## config.mk

```make
export PLATFORM = ihp-sg13g2
export DESIGN_NAME = mod_mul_issue_flat
export DESIGN_NICKNAME = d
export VERILOG_FILES = /design/src/rtl/mod_mul_issue_pkg.sv /design/src/rtl/mod_mul_issue_if.sv /design/src/rtl/mod_mul_issue_fifo.sv /design/src/rtl/mod_mul_issue.sv /design/src/flat_wrapper.sv
export SDC_FILE = /design/constraint.sdc
export NUM_CORES = 2
export LEC_CHECK = 0
export ABC_AREA = 1
export BUFFER_PORTS_ARGS = -buffer_cell sg13g2_buf_4
export CAP_MARGIN = 20
export CORE_MARGIN = 35
export CORE_UTILIZATION = 45
export CTS_CLUSTER_SIZE = 4
export DETAILED_ROUTE_END_ITERATION = 16
export GPL_ROUTABILITY_DRIVEN = 0
export MAX_ROUTING_LAYER = Metal4
export SLEW_MARGIN = 20
export SYNTH_ARGS = -nofsm -noshare
export SYNTH_HDL_FRONTEND = slang
export SYNTH_SLANG_ARGS = --single-unit
```

## constraint.sdc

```tcl
create_clock -name clk -period 5.2 [get_ports clk]
set_input_delay 1.04 -clock clk [delete_from_list [all_inputs] [get_ports clk]]
set_output_delay 1.04 -clock clk [all_outputs]
set_load 0.01 [all_outputs]
```

## src/rtl/mod_mul_issue_pkg.sv

```systemverilog
// Shared definitions for the streaming modular-multiply issuer: default widths,
// the Dilithium modulus and the issue FSM state encoding.
package mod_mul_issue_pkg;

  localparam int DEF_DATA_WIDTH = 48;
  localparam int DEF_Q_WIDTH    = 23;
  localparam int DEF_TAG_WIDTH  = 4;
  localparam int DEF_FIFO_DEPTH = 4;
  localparam int DEF_TIMEOUT    = 15;

  localparam logic [63:0] DILITHIUM_Q = 64'd8380417;

  typedef enum logic [2:0] {
    S_IDLE  = 3'd0,
    S_MUL   = 3'd1,
    S_ISSUE = 3'd2,
    S_WAIT  = 3'd3,
    S_HOLD  = 3'd4
  } state_t;

endpackage

```

## src/rtl/mod_mul_issue_if.sv

```systemverilog
// Bundle of the operand input stream, the reducer start/done channel, the result
// output stream and the sticky error flags of mod_mul_issue.
interface mod_mul_issue_if
  import mod_mul_issue_pkg::*;
#(
  parameter int DATA_WIDTH = DEF_DATA_WIDTH,
  parameter int Q_WIDTH    = DEF_Q_WIDTH,
  parameter int TAG_WIDTH  = DEF_TAG_WIDTH
) ();

  logic                  in_valid;
  logic                  in_ready;
  logic [Q_WIDTH-1:0]    in_a;
  logic [Q_WIDTH-1:0]    in_b;
  logic [TAG_WIDTH-1:0]  in_tag;

  logic                  red_start;
  logic [DATA_WIDTH-1:0] red_data;
  logic                  red_done;
  logic [Q_WIDTH-1:0]    red_result;

  logic                  out_valid;
  logic                  out_ready;
  logic [Q_WIDTH-1:0]    out_data;
  logic [TAG_WIDTH-1:0]  out_tag;

  logic                  err_timeout;
  logic                  err_spurious;

  modport master (
    output in_valid, in_a, in_b, in_tag, red_done, red_result, out_ready,
    input  in_ready, red_start, red_data, out_valid, out_data, out_tag,
           err_timeout, err_spurious
  );

  modport slave (
    input  in_valid, in_a, in_b, in_tag, red_done, red_result, out_ready,
    output in_ready, red_start, red_data, out_valid, out_data, out_tag,
           err_timeout, err_spurious
  );

endinterface

```

## src/rtl/mod_mul_issue_fifo.sv

```systemverilog
// Synchronous FIFO with registered occupancy; full/empty depend only on state,
// so a pop in the same cycle never lifts full.
module mod_mul_issue_fifo #(
  parameter int WIDTH = 50,
  parameter int DEPTH = 4
) (
  input  logic             clk,
  input  logic             rst,
  input  logic             push,
  input  logic             pop,
  input  logic [WIDTH-1:0] wdata,
  output logic [WIDTH-1:0] rdata,
  output logic             full,
  output logic             empty
);

  localparam int AW = $clog2(DEPTH);
  localparam int CW = AW + 1;

  logic [WIDTH-1:0] mem [DEPTH];
  logic [AW-1:0]    wr_ptr;
  logic [AW-1:0]    rd_ptr;
  logic [CW-1:0]    count;
  logic             do_push;
  logic             do_pop;

  assign full    = (count == CW'(DEPTH));
  assign empty   = (count == '0);
  assign do_push = push & ~full;
  assign do_pop  = pop & ~empty;
  assign rdata   = mem[rd_ptr];

  always_ff @(posedge clk) begin
    if (rst) begin
      wr_ptr <= '0;
      rd_ptr <= '0;
      count  <= '0;
    end else begin
      if (do_push) wr_ptr <= wr_ptr + AW'(1);
      if (do_pop)  rd_ptr <= rd_ptr + AW'(1);
      count <= count + CW'(do_push) - CW'(do_pop);
    end
  end

  always_ff @(posedge clk) begin
    if (do_push) mem[wr_ptr] <= wdata;
  end

endmodule

```

## src/rtl/mod_mul_issue.sv

```systemverilog
// Streaming front end for a non-pipelined Barrett reducer: buffers operand pairs,
// registers a*b, runs one start/done transaction per pair and returns the residue.
module mod_mul_issue
  import mod_mul_issue_pkg::*;
#(
  parameter int DATA_WIDTH = DEF_DATA_WIDTH,
  parameter int Q_WIDTH    = DEF_Q_WIDTH,
  parameter int TAG_WIDTH  = DEF_TAG_WIDTH,
  parameter int FIFO_DEPTH = DEF_FIFO_DEPTH,
  parameter int TIMEOUT    = DEF_TIMEOUT
) (
  input logic           clk,
  input logic           rst,
  mod_mul_issue_if.slave bus
);

  localparam int PW = 2 * Q_WIDTH;
  localparam int EW = PW + TAG_WIDTH;
  localparam int TW = $clog2(TIMEOUT + 1);

  if (PW > DATA_WIDTH) begin : g_width_chk
    $error("mod_mul_issue: 2*Q_WIDTH must not exceed DATA_WIDTH");
  end
  if (FIFO_DEPTH < 2 || (FIFO_DEPTH & (FIFO_DEPTH - 1)) != 0) begin : g_depth_chk
    $error("mod_mul_issue: FIFO_DEPTH must be a power of 2 and >= 2");
  end
  if (TIMEOUT < 8) begin : g_timeout_chk
    $error("mod_mul_issue: TIMEOUT must be >= 8");
  end

  state_t               state;
  state_t               state_nxt;
  logic                 pop;
  logic                 fifo_full;
  logic                 fifo_empty;
  logic [EW-1:0]        fifo_rdata;

  logic [Q_WIDTH-1:0]   op_a_p0;
  logic [Q_WIDTH-1:0]   op_b_p0;
  logic [TAG_WIDTH-1:0] op_tag_p0;
  logic [PW-1:0]        prod_p1;
  logic                 start_q;
  logic [TW-1:0]        timer;
  logic                 timer_hit;
  logic                 out_valid_q;
  logic [Q_WIDTH-1:0]   out_data_q;
  logic [TAG_WIDTH-1:0] out_tag_q;
  logic                 err_timeout_q;
  logic                 err_spurious_q;

  mod_mul_issue_fifo #(
    .WIDTH (EW),
    .DEPTH (FIFO_DEPTH)
  ) u_fifo (
    .clk   (clk),
    .rst   (rst),
    .push  (bus.in_valid & ~fifo_full),
    .pop   (pop),
    .wdata ({bus.in_a, bus.in_b, bus.in_tag}),
    .rdata (fifo_rdata),
    .full  (fifo_full),
    .empty (fifo_empty)
  );

  assign timer_hit = (timer == TW'(TIMEOUT - 1));

  always_ff @(posedge clk) begin
    if (rst) state <= S_IDLE;
    else     state <= state_nxt;
  end

  always_comb begin
    state_nxt = state;
    pop       = 1'b0;
    unique case (state)
      S_IDLE: begin
        if (!fifo_empty) begin
          pop       = 1'b1;
          state_nxt = S_MUL;
        end
      end
      S_MUL:   state_nxt = S_ISSUE;
      S_ISSUE: state_nxt = S_WAIT;
      S_WAIT: begin
        // A completion arriving on the timeout cycle still delivers its result
        if (bus.red_done)   state_nxt = S_HOLD;
        else if (timer_hit) state_nxt = S_IDLE;
      end
      S_HOLD: begin
        if (bus.out_ready) begin
          if (!fifo_empty) begin
            pop       = 1'b1;
            state_nxt = S_MUL;
          end else begin
            state_nxt = S_IDLE;
          end
        end
      end
      default: state_nxt = S_IDLE;
    endcase
  end

  // p0: operand capture on pop / p1: product register feeding red_data
  always_ff @(posedge clk) begin
    if (rst) begin
      op_a_p0        <= '0;
      op_b_p0        <= '0;
      op_tag_p0      <= '0;
      prod_p1        <= '0;
      start_q        <= 1'b0;
      timer          <= '0;
      out_valid_q    <= 1'b0;
      out_data_q     <= '0;
      out_tag_q      <= '0;
      err_timeout_q  <= 1'b0;
      err_spurious_q <= 1'b0;
    end else begin
      if (pop) {op_a_p0, op_b_p0, op_tag_p0} <= fifo_rdata;
      unique case (state)
        S_MUL: begin
          prod_p1 <= PW'(op_a_p0) * PW'(op_b_p0);
          start_q <= 1'b1;
        end
        S_ISSUE: begin
          start_q <= 1'b0;
          timer   <= '0;
        end
        S_WAIT: begin
          if (bus.red_done) begin
            out_data_q  <= bus.red_result;
            out_tag_q   <= op_tag_p0;
            out_valid_q <= 1'b1;
          end else if (timer_hit) begin
            err_timeout_q <= 1'b1;
          end else begin
            timer <= timer + TW'(1);
          end
        end
        S_HOLD: begin
          if (bus.out_ready) out_valid_q <= 1'b0;
        end
        default: ;
      endcase
      if (bus.red_done && state != S_WAIT) err_spurious_q <= 1'b1;
    end
  end

  assign bus.in_ready     = ~fifo_full;
  assign bus.red_start    = start_q;
  assign bus.red_data     = DATA_WIDTH'(prod_p1);
  assign bus.out_valid    = out_valid_q;
  assign bus.out_data     = out_data_q;
  assign bus.out_tag      = out_tag_q;
  assign bus.err_timeout  = err_timeout_q;
  assign bus.err_spurious = err_spurious_q;

endmodule

```

## src/flat_wrapper.sv

```systemverilog
// flat-port wrapper written by rule: the top's interface ports become plain ports
module mod_mul_issue_flat import mod_mul_issue_pkg::*;
#(
  parameter int DATA_WIDTH = DEF_DATA_WIDTH,
  parameter int Q_WIDTH    = DEF_Q_WIDTH,
  parameter int TAG_WIDTH  = DEF_TAG_WIDTH,
  parameter int FIFO_DEPTH = DEF_FIFO_DEPTH,
  parameter int TIMEOUT    = DEF_TIMEOUT
)
  (clk, rst, bus_in_valid, bus_in_a, bus_in_b, bus_in_tag, bus_red_done, bus_red_result, bus_out_ready, bus_in_ready, bus_red_start, bus_red_data, bus_out_valid, bus_out_data, bus_out_tag, bus_err_timeout, bus_err_spurious);
  mod_mul_issue_if #(.DATA_WIDTH(DATA_WIDTH), .Q_WIDTH(Q_WIDTH), .TAG_WIDTH(TAG_WIDTH)) bus_i ();
  input logic clk;
  input logic rst;
  input wire logic [$bits(bus_i.in_valid)-1:0] bus_in_valid;
  input wire logic [$bits(bus_i.in_a)-1:0] bus_in_a;
  input wire logic [$bits(bus_i.in_b)-1:0] bus_in_b;
  input wire logic [$bits(bus_i.in_tag)-1:0] bus_in_tag;
  input wire logic [$bits(bus_i.red_done)-1:0] bus_red_done;
  input wire logic [$bits(bus_i.red_result)-1:0] bus_red_result;
  input wire logic [$bits(bus_i.out_ready)-1:0] bus_out_ready;
  output wire logic [$bits(bus_i.in_ready)-1:0] bus_in_ready;
  output wire logic [$bits(bus_i.red_start)-1:0] bus_red_start;
  output wire logic [$bits(bus_i.red_data)-1:0] bus_red_data;
  output wire logic [$bits(bus_i.out_valid)-1:0] bus_out_valid;
  output wire logic [$bits(bus_i.out_data)-1:0] bus_out_data;
  output wire logic [$bits(bus_i.out_tag)-1:0] bus_out_tag;
  output wire logic [$bits(bus_i.err_timeout)-1:0] bus_err_timeout;
  output wire logic [$bits(bus_i.err_spurious)-1:0] bus_err_spurious;
  assign bus_i.in_valid = bus_in_valid;
  assign bus_i.in_a = bus_in_a;
  assign bus_i.in_b = bus_in_b;
  assign bus_i.in_tag = bus_in_tag;
  assign bus_i.red_done = bus_red_done;
  assign bus_i.red_result = bus_red_result;
  assign bus_i.out_ready = bus_out_ready;
  assign bus_in_ready = bus_i.in_ready;
  assign bus_red_start = bus_i.red_start;
  assign bus_red_data = bus_i.red_data;
  assign bus_out_valid = bus_i.out_valid;
  assign bus_out_data = bus_i.out_data;
  assign bus_out_tag = bus_i.out_tag;
  assign bus_err_timeout = bus_i.err_timeout;
  assign bus_err_spurious = bus_i.err_spurious;
  mod_mul_issue #(.DATA_WIDTH(DATA_WIDTH), .Q_WIDTH(Q_WIDTH), .TAG_WIDTH(TAG_WIDTH), .FIFO_DEPTH(FIFO_DEPTH), .TIMEOUT(TIMEOUT)) u_core (.clk(clk), .rst(rst), .bus(bus_i));
endmodule
```

Word level (Yosys, flattened, before mapping)
Memories as Yosys holds them, arrays and structs flattened. A register that Yosys moved wholly into a read port is not among the register bits.
Cells that the tools add are included.

operators by class
  add/sub/neg operators = 5
  multipliers = 1
  eq/ne operators = 13
  multiplexer cells = 18
  bitwise operators = 6
  reductions and logical operators = 11

operator list
  kind                                                  number
  multiplier 23 x 23 -> 46 bit                          1
  case mux 3 bit (5 select lines)                       1
  two-way mux 3 bit                                     4
  AND reduction 3 bit                                   4
  != test 2 bit (second input constant)                 5
  two-way mux 4 bit                                     2
  case mux 4 bit (2 select lines)                       1
  two-way mux 1 bit                                     7
  equality test 3 x 2 -> 1 bit (second input constant)  2
  equality test 3 bit (second input constant)           2
  zero test 3 bit                                       2
  != test 3 x 2 -> 1 bit (second input constant)        2
  case mux 1 bit (2 select lines)                       3
  nonzero test 2 bit                                    3
  adder 2 x 1 -> 2 bit (second input constant)          2
  adder 4 x 1 -> 4 bit (second input constant)          1
  equality test 4 bit (second input constant)           1
  adder 3 x 1 -> 3 bit                                  1
  bitwise AND 1 bit                                     3
  equality test 3 x 1 -> 1 bit (second input constant)  1
  NOT 1 bit                                             3
  subtractor 3 x 1 -> 3 bit                             1
  AND reduction 2 bit                                   1
  logical AND 1 bit                                     1

word-level totals
  register bits after elaboration = 91
  bits in writable memories = 200
  bits of input ports = 78
  output and inout bits = 80
  logic and storage cells = 67
  memories = 1

memories
  name               words  bits a word  read ports  clocked after memory_dff  write ports  RTL line                  text
  u_core.u_fifo.mem  4      50           1           1                         1            mod_mul_issue_fifo.sv:20  logic [WIDTH-1:0] mem [DEPTH];

Logic depth before layout (Yosys ltp)
  depth in word-level cells = 6
  gate-level depth with buffers = 59

Hierarchy
From an unflattened synthesis, not the netlist that was laid out.

unflattened totals
  cells, all modules = 5,307
  area, all modules = 63,553.6 um2

by module, submodules not included
  module              times used  cells an instance  area an instance (um2)  sequential area each (um2)
  mod_mul_issue       1           4,265              46,002.9                6,564.5
  mod_mul_issue_fifo  1           1,042              17,550.6                10,238.7

Worst setup path before layout
OpenSTA, ideal clock, no wires.

  kind = register to register
  from = register u_core.op_b_p0[6], read port of u_core.u_fifo.mem
  to = register u_core.prod_p1[42]
  setup time = 0.126 ns
  arrival = 3.565 ns
  path slack = 1.509 ns
  stages on the path, launching flop included = 39
  path through = dfrbpq_1 -> buf_16 -> buf_16 -> buf_2 -> nand2_1 -> xor2_1 -> xor2_1 -> xor2_1 -> xnor2_1 -> xnor2_1 -> xor2_1 -> xnor2_1 -> xor2_1 -> xor2_1 -> xor2_1 -> xor2_1 -> xnor2_1 -> xor2_1 -> (+3 left out) -> nand3_1 -> nand2_2 -> nand2_2 -> nand2_2 -> nand2_2 -> nand2_2 -> nand2_2 -> nand2_2 -> nand2_2 -> nand2_2 -> nand3_1 -> nand2_2 -> nand3_1 -> nand2_2 -> nand2_2 -> nand2_2 -> xor2_1 -> a21oi_2

on the way
  word-level cells in the longest chain between the ends = 1

ends and longest elaborated chain
  item                          RTL line              text
  from (decl)                   mod_mul_issue.sv:39   logic [Q_WIDTH-1:0] op_b_p0;
  multiplier 23 x 23 -> 46 bit  mod_mul_issue.sv:121  prod_p1 <= PW'(op_a_p0) * PW'(op_b_p0);
  to (signal assigned)          mod_mul_issue.sv:121
  to (decl)                     mod_mul_issue.sv:41   logic [PW-1:0] prod_p1;

Every way passes these cells.
A chain may end at the register's enable or synchronous reset.

Worst setup path in the final report
  from = register u_core.op_a_p0[2], read port of u_core.u_fifo.mem
  to = register u_core.prod_p1[42]

on the way
  word-level cells in the longest chain between the ends = 1

ends and longest elaborated chain
  item                          RTL line              text
  from (decl)                   mod_mul_issue.sv:38   logic [Q_WIDTH-1:0] op_a_p0;
  multiplier 23 x 23 -> 46 bit  mod_mul_issue.sv:121

Every way passes these cells.

==> metrics.yaml <==
sta:
  setup_violations: 0
  worstMarginPinSlew_ps: 519
  relSlewSlack_pct: 79.3
  rsz0062_at_grt: "false"
  hold_viol_final: 0
  fin_skew_ps: 19.8
  drv_fanout: 1
  timing.fmax_mhz: 219
  min_period_ps: 4560
  drv_slew: 0
  tns_ps: 0
  finalCritPeriodShare_pct: 87.8
logic_synthesis:
  synth_warnings: 1
  synth_flop_cell: "dfrbpq_1"
  synth_comb_area_leader: "simple AND/OR/NAND/NOR gates"
  netlist_area_um2: 63800
  syn_area_per_cell_um2: 11.9
  yosys.area_share.simple_pct: 25.9
  yosysUniqueCellTypes: 35
  ys_seq_elements: 341
  syn_inst: 5368
  synthMuxAreaShare_pct: 0
  synth_compound_area_share_pct: 16.3
  synthXorXnorAreaFrac_pct: 20.9
  yosysSeqAreaShare_pct: 26.2
floorplanning:
  io_pins: 158
  die_h_um: 446
  die-area_um2: 199000
  dieWidth_um: 446
  core_um2: 139000
  start_util_pct: 45.7
  tapCellCount: 0
  core.rowCount: 98
min_path:
  whs_path_depth: 2
  hold_path_end: "u_core.u_fifo.mem[2][15]"
  min_from: "u_core.u_fifo.mem[2][15]"
  hp-class: "reg -> reg"
clock_tree:
  path_clk_slew_ps: 20
  cts.sinks: 341
  cts_setup_buffers: 0
  cts_resized: 0
  cts_buffer_depth: 3
  cts_tree: "done"
  hold_buffers: 0
  cts_root_buffer: "buf_16"
  htreeDepth: 4
  numCtsBuffers: 103
  clock_latency_ps: 350
routing:
  finalWirelength_um: 127000
  firstDrtPassIters: 4
  vias_per_cell: 5.37
  via_count: 32171
  drcViolationCount: 0
  wl_per_cell_um: 21.3
  postRouteAntennaNets: 0
  drt_iter0_drc: 1130
global_routing:
  first_global_vias: 32753
  grtUsageTotal_pct: 11.2
  grt_pass1_wl_um: 202000
  grt-ovfl-total: 0
  antenna_found_initial: 0
  grt_start_max_net_pins: 17
layout:
  fin_nets: 6061
  drive_gt1_share_pct: 6.81
  area_delta_synth_final_pct: 13.6
  diodes: 0
worst_setup_path:
  arrival_ps: 4770
  cp-startpoint: "u_core.op_a_p0[2]"
  cp_common_cell: "nand2_2"
  path_class: "reg -> reg"
  cp_max_fo: 8
  max_stage_delay_ps: 260
  cp-end-kind: "flop"
  r2r_slack_ps: 640
  start_kind: "flop"
  reg2reg_from: "u_core.op_a_p0[2]"
  crit_required_ps: 5410
  worstRegToRegCells: 35
  regToRegEndpoint: "u_core.prod_p1[42]"
  crit_path_top_delay_cell: "dfrbpq_1"
placed_design:
  hpwl_um: 106000
  io_buffer_count: 155
run_status:
  outcome: "finished, violations left"
  violations: "fanout limit"
job:
  max_cap_violations: 0
cell usage in the layout, fill, tap and decap left out, types with 297 or more instances in the layout:
cell	count
xor2_1	462
dfrbpq_1	341
xnor2_1	455
buf_1	297
o21ai_1	553
nand2_1	1042
tiehi	341
a21oi_1	459
nor2_1	410
inv_1	621
cell usage after synthesis (all sizes together), types with 62 or more instances:
| cell type | number | share of area (%) |
|---|---|---|
| buf | 289 | 5.3 |
| a21o | 62 | 1.2 |
| nor2 | 413 | 4.7 |
| and2 | 84 | 1.2 |
| nand2 | 1153 | 14 |
| inv | 625 | 5.3 |
| xnor2 | 455 | 10 |
| nor2b | 117 | 1.7 |
| o21ai | 553 | 7.9 |
| nand2b | 106 | 1.5 |
| nand3 | 161 | 2.3 |
| xor2 | 462 | 11 |
| a21oi | 465 | 6.7 |
| dfrbpq | 341 | 26 |
worst max-delay path, delay by kind of cell (launching register included):
kind / cells / cell delay, ps
XOR/XNOR: 13 / 2090
flip-flops: 1 / 260
buffers and inverters: 2 / 440
AO/OA/AOI/OAI: 2 / 190
AND/OR/NAND/NOR: 18 / 1410
how the worst max path moves through the flow:
stage                               to  slack (ps)  cells after the start
floorplan           u_core.prod_p1[42]        1510                     38
global placement    u_core.prod_p1[42]         720                     35
detailed placement  u_core.prod_p1[42]         630                     35
CTS                 u_core.prod_p1[42]         620                     35
global route        u_core.prod_p1[42]          40                     52
finish              u_core.prod_p1[42]         640                     35
kinds of logic after synthesis:
logic type | Yosys count
AOI/OAI and AO/OA | 1110
other | 2
DFF | 341
buffers and inverters | 916
and+or+nand+nor | 2082
xor gates and xnor gates | 917
per-stage QoR:
step | area [um2] | hold slack [ps] | cells | utilization, % | setup slack [ps]
floorplan | 66200 | 268 | 5709 | - | 1510
global placement | 67300 | 277 | 5878 | 48.3 | 718
detailed placement | 67300 | 281 | 5878 | 48.3 | 632
CTS | 72500 | 288 | 5993 | 52.0 | 618
global route | 72500 | 298 | 5993 | 52.0 | 41.5
finish | 72500 | 284 | 5993 | 52.0 | 635
flip-flops by register name, indices dropped and copies added, names as in the netlist:
name                     cells
u_core.u_fifo.mem          200
u_core.prod_p1              46
u_core.bus.out_data         23
u_core.op_a_p0              23
u_core.op_b_p0              23
u_core.bus.out_tag           4
u_core.op_tag_p0             4
u_core.timer                 4
u_core.state                 3
u_core.u_fifo.count          3
u_core.u_fifo.rd_ptr         2
u_core.u_fifo.wr_ptr         2
u_core.bus.err_spurious      1
u_core.bus.err_timeout       1
u_core.bus.out_valid         1
u_core.bus.red_start         1
cell type report:
cell class | instances | area [um2]
Fill cell | 8440 | 66900
Multi-Input combinational cell | 4109 | 40200
Sequential cell | 341 | 16700
Clock buffer | 113 | 5130
Timing Repair Buffer | 460 | 4480
Inverter | 625 | 3410
Tie cell | 343 | 2490
Clock inverter | 2 | 12.7
layer usage:
layer | wire length [um] | vias up | GRT usage (%)
Metal4 | 2580 | 0 | 0.0698
Metal5 | 0 | - | -
Metal1 | - | 17898 | -
Metal3 | 59000 | 393 | 14.1
Metal2 | 65800 | 13880 | 18.8
Power is left out: the tool's default activity adds up to more than one toggle a clock period on the data nets, which glitch-free logic cannot reach.
